[config.mk]
export PLATFORM = ihp-sg13g2
export DESIGN_NAME = prot_sequencer
export DESIGN_NICKNAME = d
export VERILOG_FILES = /design/src/rtl/prot_pkg.sv /design/src/rtl/prot_timer.sv /design/src/rtl/prot_sequencer.sv
export SDC_FILE = /design/constraint.sdc
export NUM_CORES = 1
export LEC_CHECK = 0
export ABC_AREA = 1
export CAP_MARGIN = 10
export CORE_MARGIN = 18
export CORE_UTILIZATION = 42
export DETAILED_ROUTE_END_ITERATION = 8
export DONT_BUFFER_PORTS = 1
export PLACE_DENSITY = 0.65
export SLEW_MARGIN = 20
export SYNTH_ARGS = -nofsm -noshare
export SYNTH_HDL_FRONTEND = slang
export SYNTH_HIERARCHICAL = 1
export SYNTH_SLANG_ARGS = --single-unit
[constraint.sdc]
create_clock -name clk -period 3.9 [get_ports clk]
set_input_delay 0.39 -clock clk [delete_from_list [all_inputs] [get_ports clk]]
set_output_delay 0.39 -clock clk [all_outputs]
set_load 0.05 [all_outputs]
[src/rtl/prot_pkg.sv]
// Shared state encoding and default timing for the power-path protection sequencer.
package prot_pkg;

  typedef enum logic [2:0] {
    ST_OFF       = 3'd0,
    ST_PRECHARGE = 3'd1,
    ST_ON        = 3'd2,
    ST_DERATE    = 3'd3,
    ST_RAMPDOWN  = 3'd4,
    ST_LOCKOUT   = 3'd5
  } prot_state_e;

  localparam int DEF_PRECHARGE_CYC = 16;
  localparam int DEF_OFF_DELAY     = 4;
  localparam int DEF_RETRY_WAIT    = 64;
  localparam int DEF_MAX_RETRY     = 3;
  localparam int TMR_W             = 16;

  // A timer loaded with N-1 reports done on the Nth cycle of the interval.
  function automatic logic [TMR_W-1:0] tmr_load(input int cycles);
    return TMR_W'(cycles - 1);
  endfunction

endpackage

[src/rtl/prot_timer.sv]
// Loadable down-counter; done is high while the count sits at zero.
module prot_timer
  import prot_pkg::*;
#(
  parameter int W = TMR_W
) (
  input  logic         clk,
  input  logic         rstn,
  input  logic         load,
  input  logic [W-1:0] load_val,
  input  logic         en,
  output logic         done
);

  logic [W-1:0] count;

  always_ff @(posedge clk or negedge rstn) begin
    if (!rstn) begin
      count <= '0;
    end else if (load) begin
      count <= load_val;
    end else if (en && (count != '0)) begin
      count <= count - W'(1);
    end
  end

  assign done = (count == '0);

endmodule

[src/rtl/prot_sequencer.sv]
// Power-path start-up / shut-down sequencer with fault lockout.
// Define PROT_SEQ_RETRY_EN to enable automatic retry out of lockout.
module prot_sequencer
  import prot_pkg::*;
#(
  parameter int PRECHARGE_CYC = DEF_PRECHARGE_CYC,
  parameter int OFF_DELAY     = DEF_OFF_DELAY,
  parameter int RETRY_WAIT    = DEF_RETRY_WAIT,
  parameter int MAX_RETRY     = DEF_MAX_RETRY
) (
  input  logic       clk,
  input  logic       rstn,
  input  logic       warning,
  input  logic       fault,
  input  logic       shutdown,
  input  logic       start,
  input  logic       clear,
  output logic       precharge_en,
  output logic       gate_en,
  output logic       load_en,
  output logic       derate,
  output logic       alarm,
  output logic [2:0] state_o,
  output logic [7:0] trip_cnt
);

  if (PRECHARGE_CYC < 1 || OFF_DELAY < 1 || RETRY_WAIT < 1 ||
      PRECHARGE_CYC > 2**TMR_W || OFF_DELAY > 2**TMR_W || RETRY_WAIT > 2**TMR_W ||
      MAX_RETRY < 0 || MAX_RETRY > 255) begin : g_bad_cfg
    $error("prot_sequencer: unsupported timing parameters");
  end

  prot_state_e state, state_nxt;
  logic        trip;
  logic        trip_latch, latch_nxt;
  logic        ramp_entry;
  logic        pre_load, pre_done;
  logic        off_done;
  logic        gate_nxt;

  assign trip    = fault | shutdown;
  assign state_o = state;

`ifdef PROT_SEQ_RETRY_EN
  logic       retry_load, retry_done, retry_ok;
  logic [7:0] retry_cnt;

  // Any trip cycle in lockout reloads the wait so only an unbroken clean run counts.
  assign retry_load = (state_nxt == ST_LOCKOUT) && ((state != ST_LOCKOUT) || trip);
  assign retry_ok   = retry_done && (retry_cnt < 8'(MAX_RETRY));

  prot_timer u_retry_tmr (
    .clk      (clk),
    .rstn     (rstn),
    .load     (retry_load),
    .load_val (tmr_load(RETRY_WAIT)),
    .en       (state == ST_LOCKOUT),
    .done     (retry_done)
  );

  always_ff @(posedge clk or negedge rstn) begin
    if (!rstn) begin
      retry_cnt <= 8'd0;
    end else if ((state == ST_LOCKOUT) && (state_nxt == ST_OFF)) begin
      retry_cnt <= (clear && !trip) ? 8'd0 : retry_cnt + 8'd1;
    end
  end
`endif

  always_comb begin
    state_nxt = state;
    latch_nxt = trip_latch;
    pre_load  = 1'b0;
    case (state)
      ST_OFF: begin
        if (start && !trip) begin
          state_nxt = ST_PRECHARGE;
          pre_load  = 1'b1;
        end
      end
      ST_PRECHARGE: begin
        if (trip) begin
          state_nxt = ST_RAMPDOWN;
          latch_nxt = 1'b1;
        end else if (!start) begin
          state_nxt = ST_OFF;
        end else if (pre_done) begin
          state_nxt = ST_ON;
        end
      end
      ST_ON, ST_DERATE: begin
        if (trip) begin
          state_nxt = ST_RAMPDOWN;
          latch_nxt = 1'b1;
        end else if (!start) begin
          state_nxt = ST_RAMPDOWN;
        end else if (warning) begin
          state_nxt = ST_DERATE;
        end else begin
          state_nxt = ST_ON;
        end
      end
      ST_RAMPDOWN: begin
        if (trip) latch_nxt = 1'b1;
        // Leave only once the gate has actually been seen low for a cycle.
        if (off_done && !gate_en) begin
          state_nxt = (trip_latch || trip) ? ST_LOCKOUT : ST_OFF;
        end
      end
      ST_LOCKOUT: begin
        if (clear && !trip) begin
          state_nxt = ST_OFF;
        end
`ifdef PROT_SEQ_RETRY_EN
        else if (!trip && retry_ok) begin
          state_nxt = ST_OFF;
        end
`endif
      end
      default: begin
        state_nxt = ST_RAMPDOWN;
        latch_nxt = 1'b1;
      end
    endcase

    ramp_entry = (state_nxt == ST_RAMPDOWN) && (state != ST_RAMPDOWN);
    if (state_nxt != ST_RAMPDOWN) latch_nxt = 1'b0;

    case (state_nxt)
      ST_ON, ST_DERATE: gate_nxt = 1'b1;
      ST_RAMPDOWN:      gate_nxt = ramp_entry ? gate_en : (gate_en && !off_done);
      default:          gate_nxt = 1'b0;
    endcase
  end

  prot_timer u_pre_tmr (
    .clk      (clk),
    .rstn     (rstn),
    .load     (pre_load),
    .load_val (tmr_load(PRECHARGE_CYC)),
    .en       (state == ST_PRECHARGE),
    .done     (pre_done)
  );

  prot_timer u_off_tmr (
    .clk      (clk),
    .rstn     (rstn),
    .load     (ramp_entry),
    .load_val (tmr_load(OFF_DELAY)),
    .en       (state == ST_RAMPDOWN),
    .done     (off_done)
  );

  // Outputs are decoded from the next state so every drive is a flop.
  always_ff @(posedge clk or negedge rstn) begin
    if (!rstn) begin
      state        <= ST_OFF;
      trip_latch   <= 1'b0;
      precharge_en <= 1'b0;
      gate_en      <= 1'b0;
      load_en      <= 1'b0;
      derate       <= 1'b0;
      alarm        <= 1'b0;
      trip_cnt     <= 8'd0;
    end else begin
      state        <= state_nxt;
      trip_latch   <= latch_nxt;
      precharge_en <= (state_nxt == ST_PRECHARGE);
      gate_en      <= gate_nxt;
      load_en      <= (state_nxt == ST_ON) || (state_nxt == ST_DERATE);
      derate       <= (state_nxt == ST_DERATE);
      alarm        <= (state_nxt == ST_LOCKOUT);
      if (ramp_entry && latch_nxt && (trip_cnt != 8'hFF)) begin
        trip_cnt <= trip_cnt + 8'd1;
      end
    end
  end

endmodule

Word-level counts from Yosys, hierarchy flattened. Index checks and enable logic that the tools add are counted.

Shift-type cells: 0. Divide/modulo/power cells: 0. Add/subtract/negate cells: 3. Eq/ne operators: 14. Magnitude comparators: 0. Bitwise gates (word level): 1. Reductions and logical operators: 25. Mux-type cells: 22. Multiply operators: 0.

Operators by type and width (number): $mux 16 (4); $logic_not 16->1 (2); $reduce_bool 16->1 (2); $sub 16x1->16 const B (2); $mux 3 (9); $pmux 3 s5 (1); $eq 3x2->1 const B (4); $eq 3x3->1 const B (4); $logic_and 1x1->1 (9); $add 8x1->8 const B (1); $ne 8x8->1 const B (1); $eq 3x1->1 const B (2); $mux 1 (6); $ne 3x3->1 const B (2); $reduce_or 2->1 (3); $pmux 1 s2 (2); $reduce_bool 2->1 (2); $reduce_or 4->1 (1); $logic_not 1->1 (3); $logic_not 3->1 (1); $logic_or 1x1->1 (2); $ne 2x2->1 const B (1); $or 1x1->1 (1).

Bits in writable memories: 0. Bits of input ports: 7. Flip-flop bits (word level): 49. Word-level logic and storage cells: 75. Output and inout port bits: 16. Latch bits: 0. Memories: 0. Memory bits (read-only): 0.

Depth between registers and ports, before layout. Gate-level depths: netlist (run 1).

Depth in word-level cells: 9. Mapped depth: 17. Mapped depth without buffers: 17.

By module. The synthesis (run 1) kept the hierarchy.

Modules (own cells, without submodules): prot_timer (area each 1983.1 um2, times used 2, cells each 160, sequential area each 783.8 um2); prot_sequencer (area each 1544.1 um2, times used 1, cells each 102, sequential area each 783.8 um2).

Worst setup path before layout (run 1). Ideal clock, no wire load.

Path type: flip-flop to flip-flop. Start: register u_off_tmr.count[0]. End: register gate_en. Path buffers: 0. Period minus slack after synthesis: 1.891 ns. Stages on the path, launching flop included: 18. Setup time: 0.124 ns. Data required time: 3.776 ns. Path slack: 2.009 ns. Arrival time: 1.767 ns. Path through: dfrbpq_1 > nor2_2 > nand3_1 > nor3_2 > nand3_1 > nor3_2 > nand3_1 > nor3_2 > nand3_1 > inv_1 > inv_1 > nor2_1 > nand3_1 > nand3_1 > nand2_1 > nor2_1 > nand3_1 > a21oi_1.

Word-level cells in the longest chain between the ends: 7. Elaborated cells between the ends (all ways): 14. Classes of those cells: 4 x eq/ne; 4 x mux; 6 x reduce/logical.

Ends and longest elaborated chain: start: declaration (RTL line prot_timer.sv:15) `logic [W-1:0] count;`; start signal: assignment (RTL line prot_timer.sv:21) `count <= load_val;`; start signal: assignment (RTL line prot_timer.sv:23) `count <= count - W'(1);`; $logic_not 16->1 (*) (RTL line prot_timer.sv:27) `assign done = (count == '0);`; named net off_done (RTL line prot_sequencer.sv:38) `logic off_done;`; $logic_and 1x1->1 (RTL line prot_sequencer.sv:106) `if (off_done && !gate_en) begin`; $mux 3 (RTL line prot_sequencer.sv:106); $pmux 3 s5 (RTL line prot_sequencer.sv:74) `case (state)`; $eq 3x2->1 / $eq 3x3->1 (equally long branches) (RTL line prot_sequencer.sv:129, prot_sequencer.sv:126); $reduce_or 2->1 / $logic_and 1x1->1 (equally long branches) (RTL line prot_sequencer.sv:129, prot_sequencer.sv:126); $pmux 1 s2 / $ne 2x2->1 (equally long branches); end signal: assignment (RTL line prot_sequencer.sv:169) `gate_en <= gate_nxt;`; end: declaration (RTL line prot_sequencer.sv:19) `output logic gate_en,`.

Mark *: on every way through the listed nets, which the timed path passes. The rest lies on a longest branch. The select of a mux whose other input is x is not followed. A chain may end at the register's enable or synchronous reset.

Worst setup path in the final report (run 1).
Start: register u_off_tmr.count[0]. End: register trip_latch.

Word-level cells in the longest chain between the ends: 6.

Ends and longest elaborated chain: $logic_not 16->1 (RTL line prot_timer.sv:27); named net off_done (RTL line prot_sequencer.sv:38); $logic_and 1x1->1 (RTL line prot_sequencer.sv:106); $mux 3 (RTL line prot_sequencer.sv:106); $pmux 3 s5 (RTL line prot_sequencer.sv:74); named net state_nxt[0] (RTL line prot_sequencer.sv:33) `prot_state_e state, state_nxt;`; $ne 3x3->1 (RTL line prot_sequencer.sv:127) `if (state_nxt != ST_RAMPDOWN) latch_nxt = 1'b0;`; $mux 1 (RTL line prot_sequencer.sv:127); named net latch_nxt (RTL line prot_sequencer.sv:35) `logic trip_latch, latch_nxt;`; end signal: assignment (RTL line prot_sequencer.sv:167) `trip_latch <= latch_nxt;`; end: declaration (RTL line prot_sequencer.sv:35).

The timed path passes the listed nets, and every way through them passes these cells.

==> impl_metrics.yaml, run 1 <==
worst_setup_path:
  crit_chain: "nor2_2 > nand3_1 > nor3_2 > nand3_1 > nor3_2 > nand3_1 > nor3_2 > nand3_1 > inv_1 > inv_1 > nor2_1 > nand3_1 > nand3_1 > nand2_1 > nor2_1 > inv_1 > nor3_1"
  arrival_ns: 2.40
  path_buf_inv: 3
  slowest_stage: "dfrbpq_1"
  critPathMaxFanout: 4
  end_kind: "flop"
  critPathKind: "reg -> reg"
  max_stage_delay_ns: 0.22
  cp-start-kind: "flop"
  crit_required_ns: 3.99
  crit_top_cell: "nand3_1"
  critical-path-top-delay-family: "simple AND/OR/NAND/NOR gates"
die:
  die_w_um: 151
  taps: 0
  fp.dieArea_um2: 22700
  ios: 23
  rows: 30
  core_area_um2: 13000
  initial_core_util_pct: 42.5
  die_y_um: 151
sta:
  tightest_slew_ns: 0.547
  drv_fanout: 0
  post-route-period-util_pct: 59.0
  timing.hold.ws_ns: 0.264
  slew_violations: 0
  setup_violations: 0
  timing.fmax_ghz: 0.435
  setup_tns_ns: 0
  fin_crit_ns: 2.30
  hold_viol_final: 0
  fin_skew_ns: 0.00391
  final.setup.worst_slack_ns: 1.60
  slew_headroom_pct: 78.2
  rsz0062_at_grt: "false"
synth:
  synthTopCellsByArea: "dfrbpq_1 (43%), nand2_1 (14%), o21ai_1 (8.7%), nand3_1 (8.2%), inv_1 (6.5%)"
  avgSynthCellArea_um2: 13.1
  synth_compound_area_share_pct: 10.1
  yosysTopAreaCell: "dfrbpq_1"
  synth_area_um2: 5510
  synthXorXnorAreaFrac_pct: 2.90
  yosysMostFrequentCell: "nand2_1"
  yosys.area_share.simple_pct: 33.0
  synth_mux_area_share_pct: 0
  yosysWarnings: 5
  ys_seq_area_share_pct: 42.7
  synth_cell_types: 26
  synth_seq_cells: 48
  synth_cells: 422
  synthTopCellsByCount: "nand2_1 (103), inv_1 (66), o21ai_1 (53)"
  netlist.area_leader.share_pct: 42.7
  synthFlopType: "dfrbpq_1"
  synth_comb_area_leader: "simple AND/OR/NAND/NOR gates"
routing:
  postRouteAntennaNets: 0
  wl_mm: 8.30
  first_pass_iters: 4
  drc: 0
  vias: 2500
  vias_per_cell: 5.36
  drtIter0Drc: 192
  post_drt_wl_per_cell_um: 17.8
clock_tree:
  path_clk_slew_ns: 0.05
  cts_tree: "done"
  cts_buffer_depth: 2
  cts_resized: 0
  cts_setup_buffers: 0
  clock-sinks: 48
  cts_buffers: 9
  cts_root_buf: "buf_4"
  htree_levels: 3
  clk_latency_ns: 0.23
  cts_hold_buf: 0
finish:
  multi_input_area_um2: 2540
  regArea_um2: 2350
  fin_nets: 475
  final_cells: 466
  drive_gt1_share_pct: 6.65
  antenna_cells: 0
  area_delta_synth_final_pct: 4.84
  fillCellCount: 827
grt:
  grt_pass1_wl_mm: 13.9
  grtUsageTotal_pct: 5.34
  antenna_found_initial: 0
  grt_max_degree: 49
  first_global_vias: 2376
  grt_remaining_overflow: 0
power:
  peakVddDrop_mv: 3.93
  p_per_area_nw_per_um2: 320
  p_total_mw: 1.85
  leakage_nw: 464
job:
  cap_violations: 0
place:
  dp_hpwl_mm: 5.99
  place_congestion: 0.471
  post-place-ws_ns: 1.62
  placed_cells: 457
  io_buffers: 0
outcome:
  outcome: "complete, no violations"
min_path:
  hp-class: "in -> async"
where the power goes:
group	total [mW]	internal [mW]	switching (mW)
combinational	0.575	0.229	0.346
clock	0.191	0.0849	0.106
sequential	1.08	0.926	0.157
cell families (layout without fill, tap and decap cells):
kind of cell | count (synthesis) | after routing
buffers and inverters | 83 | 97
other | 2 | 32
AO/OA/AOI/OAI | 61 | 61
flip-flops | 48 | 48
AND/OR/NAND/NOR | 217 | 217
XOR/XNOR | 11 | 11
sequential cells by signal (all words and copies together) (netlist names):
name and count:
u_pre_tmr/count 16, u_off_tmr/count 16, trip_latch 1, precharge_en 1
alarm 1, derate 1, gate_en 1, load_en 1
trip_cnt 8, state_o 2
metal layers:
| layer | routed length (µm) | share of wire (%) | up-vias | GRT usage [%] |
|---|---|---|---|---|
| Metal1 | - | - | 1422 | - |
| Metal2 | 4790 | 58 | 1035 | 14.1 |
| Metal3 | 3320 | 40 | 43 | 7.94 |
| Metal4 | 187 | 2.3 | 0 | 0 |
| Metal5 | 0 | 0 | - | 0 |
per-stage QoR:
step	instance area (µm²)	util, %
floorplan	5730	-
global placement	5650	43.6
detailed placement	5650	43.6
CTS	5780	44.6
global route	5780	44.6
finish	5780	44.6
placed cells by master, fill, tap and decap left out, types with 3 or more instances in the layout:
cell type,n
nand2_1,103
inv_1,66
o21ai_1,53
nand3_1,50
dfrbpq_1,48
nor2_1,26
tielo,26
buf_1,19
nor2b_1,10
buf_4,9
nor3_2,8
a21oi_1,7
nand2_2,6
xor2_1,6
tiehi,6
nor3_1,5
xnor2_1,5
nor2_2,3
final cells by class:
cell class	count	area share, %
Clock buffer	9	2.26
Inverter	69	6.72
Multi-Input combinational cell	289	43.9
Sequential cell	48	40.7
Tie cell	32	4.02
Timing Repair Buffer	19	2.39
final timing paths:
| path | from | end | slack, ns | depth (start not counted) |
|---|---|---|---|---|
| worst max-delay path | u_off_tmr/count[0] | trip_latch | 1.60 | 17 |
| worst min-delay path | rstn | u_pre_tmr/count[6] | 0.26 | 0 |
| worst max register to register | u_off_tmr/count[0] | trip_latch | 1.60 | 17 |
| worst min register to register | u_off_tmr/count[7] | u_off_tmr/count[7] | 0.30 | 2 |
| max in group asynchronous | rstn | trip_latch | 3.60 | 0 |
| min in group clk | u_off_tmr/count[7] | u_off_tmr/count[7] | 0.30 | 2 |
(Power assumes the default switching activity.)
==> inputs of run 2 (changes only) <==
--- a/config.mk
+++ b/config.mk
@@ -5,13 +5,13 @@
 export SDC_FILE = /design/constraint.sdc
 export NUM_CORES = 1
 export LEC_CHECK = 0
-export ABC_AREA = 1
+export ABC_AREA = 0
 export CAP_MARGIN = 10
 export CORE_MARGIN = 18
 export CORE_UTILIZATION = 42
 export DETAILED_ROUTE_END_ITERATION = 8
 export DONT_BUFFER_PORTS = 1
-export PLACE_DENSITY = 0.65
+export PLACE_DENSITY = 0.67
 export SLEW_MARGIN = 20
 export SYNTH_ARGS = -nofsm -noshare
 export SYNTH_HDL_FRONTEND = slang
==> constraint.sdc (replaced) <==
create_clock -name clk -period 2 [get_ports clk]
set_input_delay 0.2 -clock clk [delete_from_list [all_inputs] [get_ports clk]]
set_output_delay 0.2 -clock clk [all_outputs]
set_load 0.05 [all_outputs]
==> impl_metrics.yaml, run 2 <==
worst_setup_path:
  slowest_stage: "dfrbpq_1"
  crit_chain: "inv_1 > nor3_1 > nor2b_1 > and3_1 > buf_1 > nand4_1 > nand3_1"
  arrival_ns: 1.79
  critPathKind: "reg -> reg"
  max_stage_delay_ns: 0.34
  crit_required_ns: 2.10
  cp-start-kind: "flop"
  critPathMaxFanout: 6
  end_kind: "flop"
synth:
  netlist.area_leader.share_pct: 45.5
  synth_cell_types: 35
  synth_cells: 336
  synthFlopType: "dfrbpq_1"
  synth_area_um2: 5170
  yosysWarnings: 5
  yosysTopAreaCell: "dfrbpq_1"
  synth_mux_area_share_pct: 3.16
  yosysMostFrequentCell: "dfrbpq_1"
  synth_comb_area_leader: "simple AND/OR/NAND/NOR gates"
  avgSynthCellArea_um2: 15.4
  synth_compound_area_share_pct: 11.8
  synthTopCellsByArea: "dfrbpq_1 (46%), nor2_1 (5.1%), a21oi_1 (3.9%), nand2_1 (3.8%), nand4_1 (3.4%)"
  synth_seq_cells: 48
  synthXorXnorAreaFrac_pct: 1.12
  yosys.area_share.simple_pct: 33.0
  ys_seq_area_share_pct: 45.5
  synthTopCellsByCount: "dfrbpq_1 (48), nor2_1 (36), nand2_1 (27)"
clock_tree:
  cts_tree: "done"
  cts_resized: 0
  clk_latency_ns: 0.23
  cts_root_buf: "buf_4"
  clock-sinks: 48
  cts_buffers: 9
  cts_setup_buffers: 0
  path_clk_slew_ns: 0.05
  htree_levels: 3
  cts_buffer_depth: 2
  cts_hold_buf: 0
finish:
  reg.largest.list: "u_off_tmr/count (16), u_pre_tmr/count (16), trip_cnt (8)"
  drive_gt1_share_pct: 7.11
  finish.utilization_pct: 45.6
  final_common_cell: "dfrbpq_1"
  final_cell_mix: "dfrbpq_1 (48), nor2_1 (36), nand2_1 (27)"
  fin_nets: 389
  area_delta_synth_final_pct: 6.78
  fin_area_um2: 5520
  antenna_cells: 0
place:
  post-place-ws_ns: 0.356
  io_buffers: 0
  placed_cell_area_um2: 5390
  dp_hpwl_mm: 6.28
  place_congestion: 0.454
grt:
  antenna_found_initial: 0
  grt_pass1_wl_mm: 14.2
  grt_max_degree: 49
  grtUsageTotal_pct: 5.71
  grt_remaining_overflow: 0
  first_global_vias: 2340
power:
  p_comb_share_pct: 23.4
  clkPwrFrac_pct: 11.3
  p_per_area_nw_per_um2: 579
  p_int_mw: 2.29
  leakage_nw: 429
  seq_power_share_pct: 65.3
  peakVddDrop_mv: 6.23
  p_total_mw: 3.20
  switchingPower_mw: 0.901
  swShare_pct: 28.2
sta:
  post-route-period-util_pct: 84.2
  setup_tns_ns: 0
  fin_skew_ns: 0.00533
  timing.fmax_ghz: 0.594
  fin_crit_ns: 1.68
  setup_violations: 0
  rsz0062_at_grt: "false"
  final.setup.worst_slack_ns: 0.316
  tightest_slew_ns: 0.353
  slew_headroom_pct: 85.9
  drv_fanout: 0
  hold_viol_final: 0
  slew_violations: 0
routing:
  vias: 2367
  drtIter0Drc: 137
  first_pass_iters: 4
  vias_per_cell: 6.23
  post_drt_wl_per_cell_um: 22.2
  postRouteAntennaNets: 0
  wl_mm: 8.43
  drc: 0
die:
  taps: 0
  core_area_um2: 12100
  ios: 23
  die_w_um: 147
  rows: 29
  fp.dieArea_um2: 21600
  initial_core_util_pct: 42.7
  die_y_um: 147
min_path:
  hp-class: "in -> async"
job:
  cap_violations: 0
outcome:
  outcome: "complete, no violations"
[run 2: changes by cell type in the layout (fill, tap and decap cells not counted), moves of 13 or more]
| cell | before | now |
|---|---|---|
| nand2_1 | 103 | 27 |
| nor3_1 | 5 | 18 |
| nand3_1 | 50 | 17 |
| o21ai_1 | 53 | 16 |
| a21oi_1 | 7 | 22 |
| inv_1 | 66 | 25 |
| a22oi_1 | 0 | 13 |
| nand4_1 | 2 | 16 |
[run 2: worst max-delay path: cells and delay by family (launching register included)]
| family | cells | cell delay (ns) |
|---|---|---|
| simple gates | 5 | 0.99 |
| buf+inv | 2 | 0.24 |
| flops | 1 | 0.34 |
[run 2: worst paths after layout]
kind	endpoint	from	slack, ns	cells after the start
min in group clk	derate	warning	0.08	2
worst max-delay path	u_pre_tmr/count[8]	state_o[0]	0.32	7
worst max register to register	u_pre_tmr/count[8]	state_o[0]	0.32	7
worst min register to register	u_pre_tmr/count[6]	u_pre_tmr/count[6]	0.31	2
max in group asynchronous	derate	rstn	1.89	0
worst min-delay path	u_off_tmr/count[7]	rstn	0.07	0
[run 2: per-layer routing]
metal | global-route usage [%] | wire, µm | vias to the layer above | part of all wire (%)
Metal1 | - | - | 1280 | -
Metal2 | 14.5 | 4340 | 1044 | 51
Metal3 | 8.97 | 3800 | 43 | 45
Metal4 | 0 | 287 | 0 | 3.4
Metal5 | 0 | 0 | - | 0
[run 2: cells by family after synthesis]
kind of cell | Yosys count
other | 2
XOR/XNOR | 4
buffers and inverters | 38
AO/OA/AOI/OAI | 60
flip-flops | 48
AND/OR/NAND/NOR | 175
multiplexers | 9
[run 2: power by group through the flow]
stage	clock network, mW	registers, mW	logic, mW
floorplan	0	2.06	0.611
global placement	0	2.09	0.717
detailed placement	0	2.10	0.738
CTS	0.379	2.09	0.741
global route	0.416	2.13	0.850
finish	0.363	2.09	0.747
[run 2: stage by stage]
stage	hold slack [ns]	instances
finish	0.0712	380
global route	0.0513	380
floorplan	0.279	366
global placement	0.293	371
CTS	0.0575	380
detailed placement	0.301	371
[run 2: cell type report]
| cell class | count | area (µm²) |
|---|---|---|
| clock buffers | 9 | 131 |
| fillers | 727 | 6590 |
| tie cells | 32 | 232 |
| multi-input cells | 248 | 2530 |
| inverters | 25 | 136 |
| flip-flops and latches | 48 | 2350 |
| repair buffers | 18 | 134 |
==> inputs of run 3 (changes only) <==
==> constraint.sdc (replaced) <==
create_clock -name clk -period 1.4 [get_ports clk]
set_input_delay 0.14 -clock clk [delete_from_list [all_inputs] [get_ports clk]]
set_output_delay 0.14 -clock clk [all_outputs]
set_load 0.05 [all_outputs]
==> impl_metrics.yaml, run 3 (synthesis results as in run 2) <==
sta:
  setup_tns_ns: 0
  slew_headroom_pct: 81.2
  timing.hold.ws_ns: 0.00693
  drv_fanout: 0
  slew_violations: 0
  fin_skew_ns: 0.00650
  final.setup.worst_slack_ns: 0.0415
  fin_crit_ns: 1.36
  rsz0062_at_grt: "true"
  setup_violations: 0
  tightest_slew_ns: 0.472
  timing.fmax_ghz: 0.736
  post-route-period-util_pct: 97.0
  hold_viol_final: 0
outcome:
  outcome: "complete, no violations"
worst_setup_path:
  end_kind: "flop"
  reg2reg_from: "u_off_tmr/count[0]"
  critPathKind: "reg -> reg"
  critPathLaunch: "u_off_tmr/count[0]"
  cp-start-kind: "flop"
  crit_required_ns: 1.52
  arrival_ns: 1.48
  critPathMaxFanout: 6
clock_tree:
  htree_levels: 3
  path_clk_slew_ns: 0.05
  cts_buffers: 9
  clock-sinks: 48
  clk_latency_ns: 0.23
  cts_tree: "done"
  cts_root_buf: "buf_4"
  cts_buffer_depth: 2
routing:
  first_pass_iters: 4
  drc: 0
  drtIter0Drc: 144
  post_drt_wl_per_cell_um: 20.6
  postRouteAntennaNets: 0
  vias_per_cell: 6.01
  wl_mm: 8.67
  vias: 2532
finish:
  drive_gt1_share_pct: 9.74
  fin_nets: 423
  antenna_cells: 0
  reg.largest.list: "u_off_tmr/count (16), u_pre_tmr/count (16), trip_cnt (8)"
  area_delta_synth_final_pct: 13.8
  final_common_cell: "buf_1"
  final_cells: 421
  final_cell_mix: "buf_1 (51), dfrbpq_1 (42), nor2_1 (36)"
grt:
  grt_remaining_overflow: 0
  grt_pass1_wl_mm: 14.4
  grtUsageTotal_pct: 5.71
  first_global_vias: 2464
  grt_max_degree: 49
  antenna_found_initial: 0
power:
  p_per_area_nw_per_um2: 814
  peakVddDrop_mv: 7.73
  p_total_mw: 4.79
  leakage_nw: 406
die:
  initial_core_util_pct: 42.7
  ios: 23
  core_area_um2: 12100
  die_y_um: 147
  taps: 0
  rows: 29
  die_w_um: 147
  fp.dieArea_um2: 21600
place:
  place_congestion: 0.447
  dp_hpwl_mm: 6.52
  placed_cells: 403
  io_buffers: 0
  post-place-ws_ns: 0.0272
job:
  cap_violations: 0
min_path:
  hp-class: "in -> async"
[run 3: report_power, final]
part	switching, mW	internal, mW	total [mW]
sequential	0.329	2.55	2.88
combinational	0.721	0.577	1.30
clock	0.314	0.293	0.607
[run 3: per-stage QoR]
stage | utilization (%) | cell area [µm²]
6_report | 48.6 | 5880
5_1_grt | 48.6 | 5880
4_1_cts | 48.2 | 5840
3_5_place_dp | 46.7 | 5660
3_3_place_gp | 46.7 | 5650
2_1_floorplan | - | 5390
[run 3: what timing repair did]
item | in CTS | in global routing
endpoints found under the hold margin | 0 | 7
hold buffers | 0 | 1
setup endpoints to repair | 0 | 13
setup buffers | 0 | 1
resized for setup | 0 | 8
[run 3: worst max-delay path: stages (launching register included)]
cell      delay (ns)
dfrbpq_1        0.23
nor4_2          0.19
nand2_1         0.12
nor2_1          0.10
nand2b_1        0.10
or2_1           0.12
a221oi_1        0.20
a21o_1          0.13
nor4_1          0.04
[run 3: path summary, 6_finish.rpt]
path / depth (start not counted) / slack (ns) / end
min reg2reg: 2 / 0.31 / u_off_tmr/count[6]
min in group clk: 2 / 0.02 / derate
min: 0 / 0.007 / u_off_tmr/count[5]
max: 8 / 0.04 / trip_latch
max in group asynchronous: 1 / 0.83 / u_off_tmr/count[13]
max reg2reg: 8 / 0.04 / trip_latch
[run 3: layout make-up]
class	count	area (µm²)
fillers	746	6230
repair buffers	52	428
multi-input cells	248	2530
tie cells	32	232
flip-flops and latches	48	2360
clock buffers	16	181
inverters	25	138
[run 3: layer usage]
metal	track usage, %	wire (µm)	up-vias
Metal1	-	-	1367
Metal2	14.8	4740	1126
Metal3	8.74	3730	39
Metal4	0.0648	199	0
Metal5	0	0	-
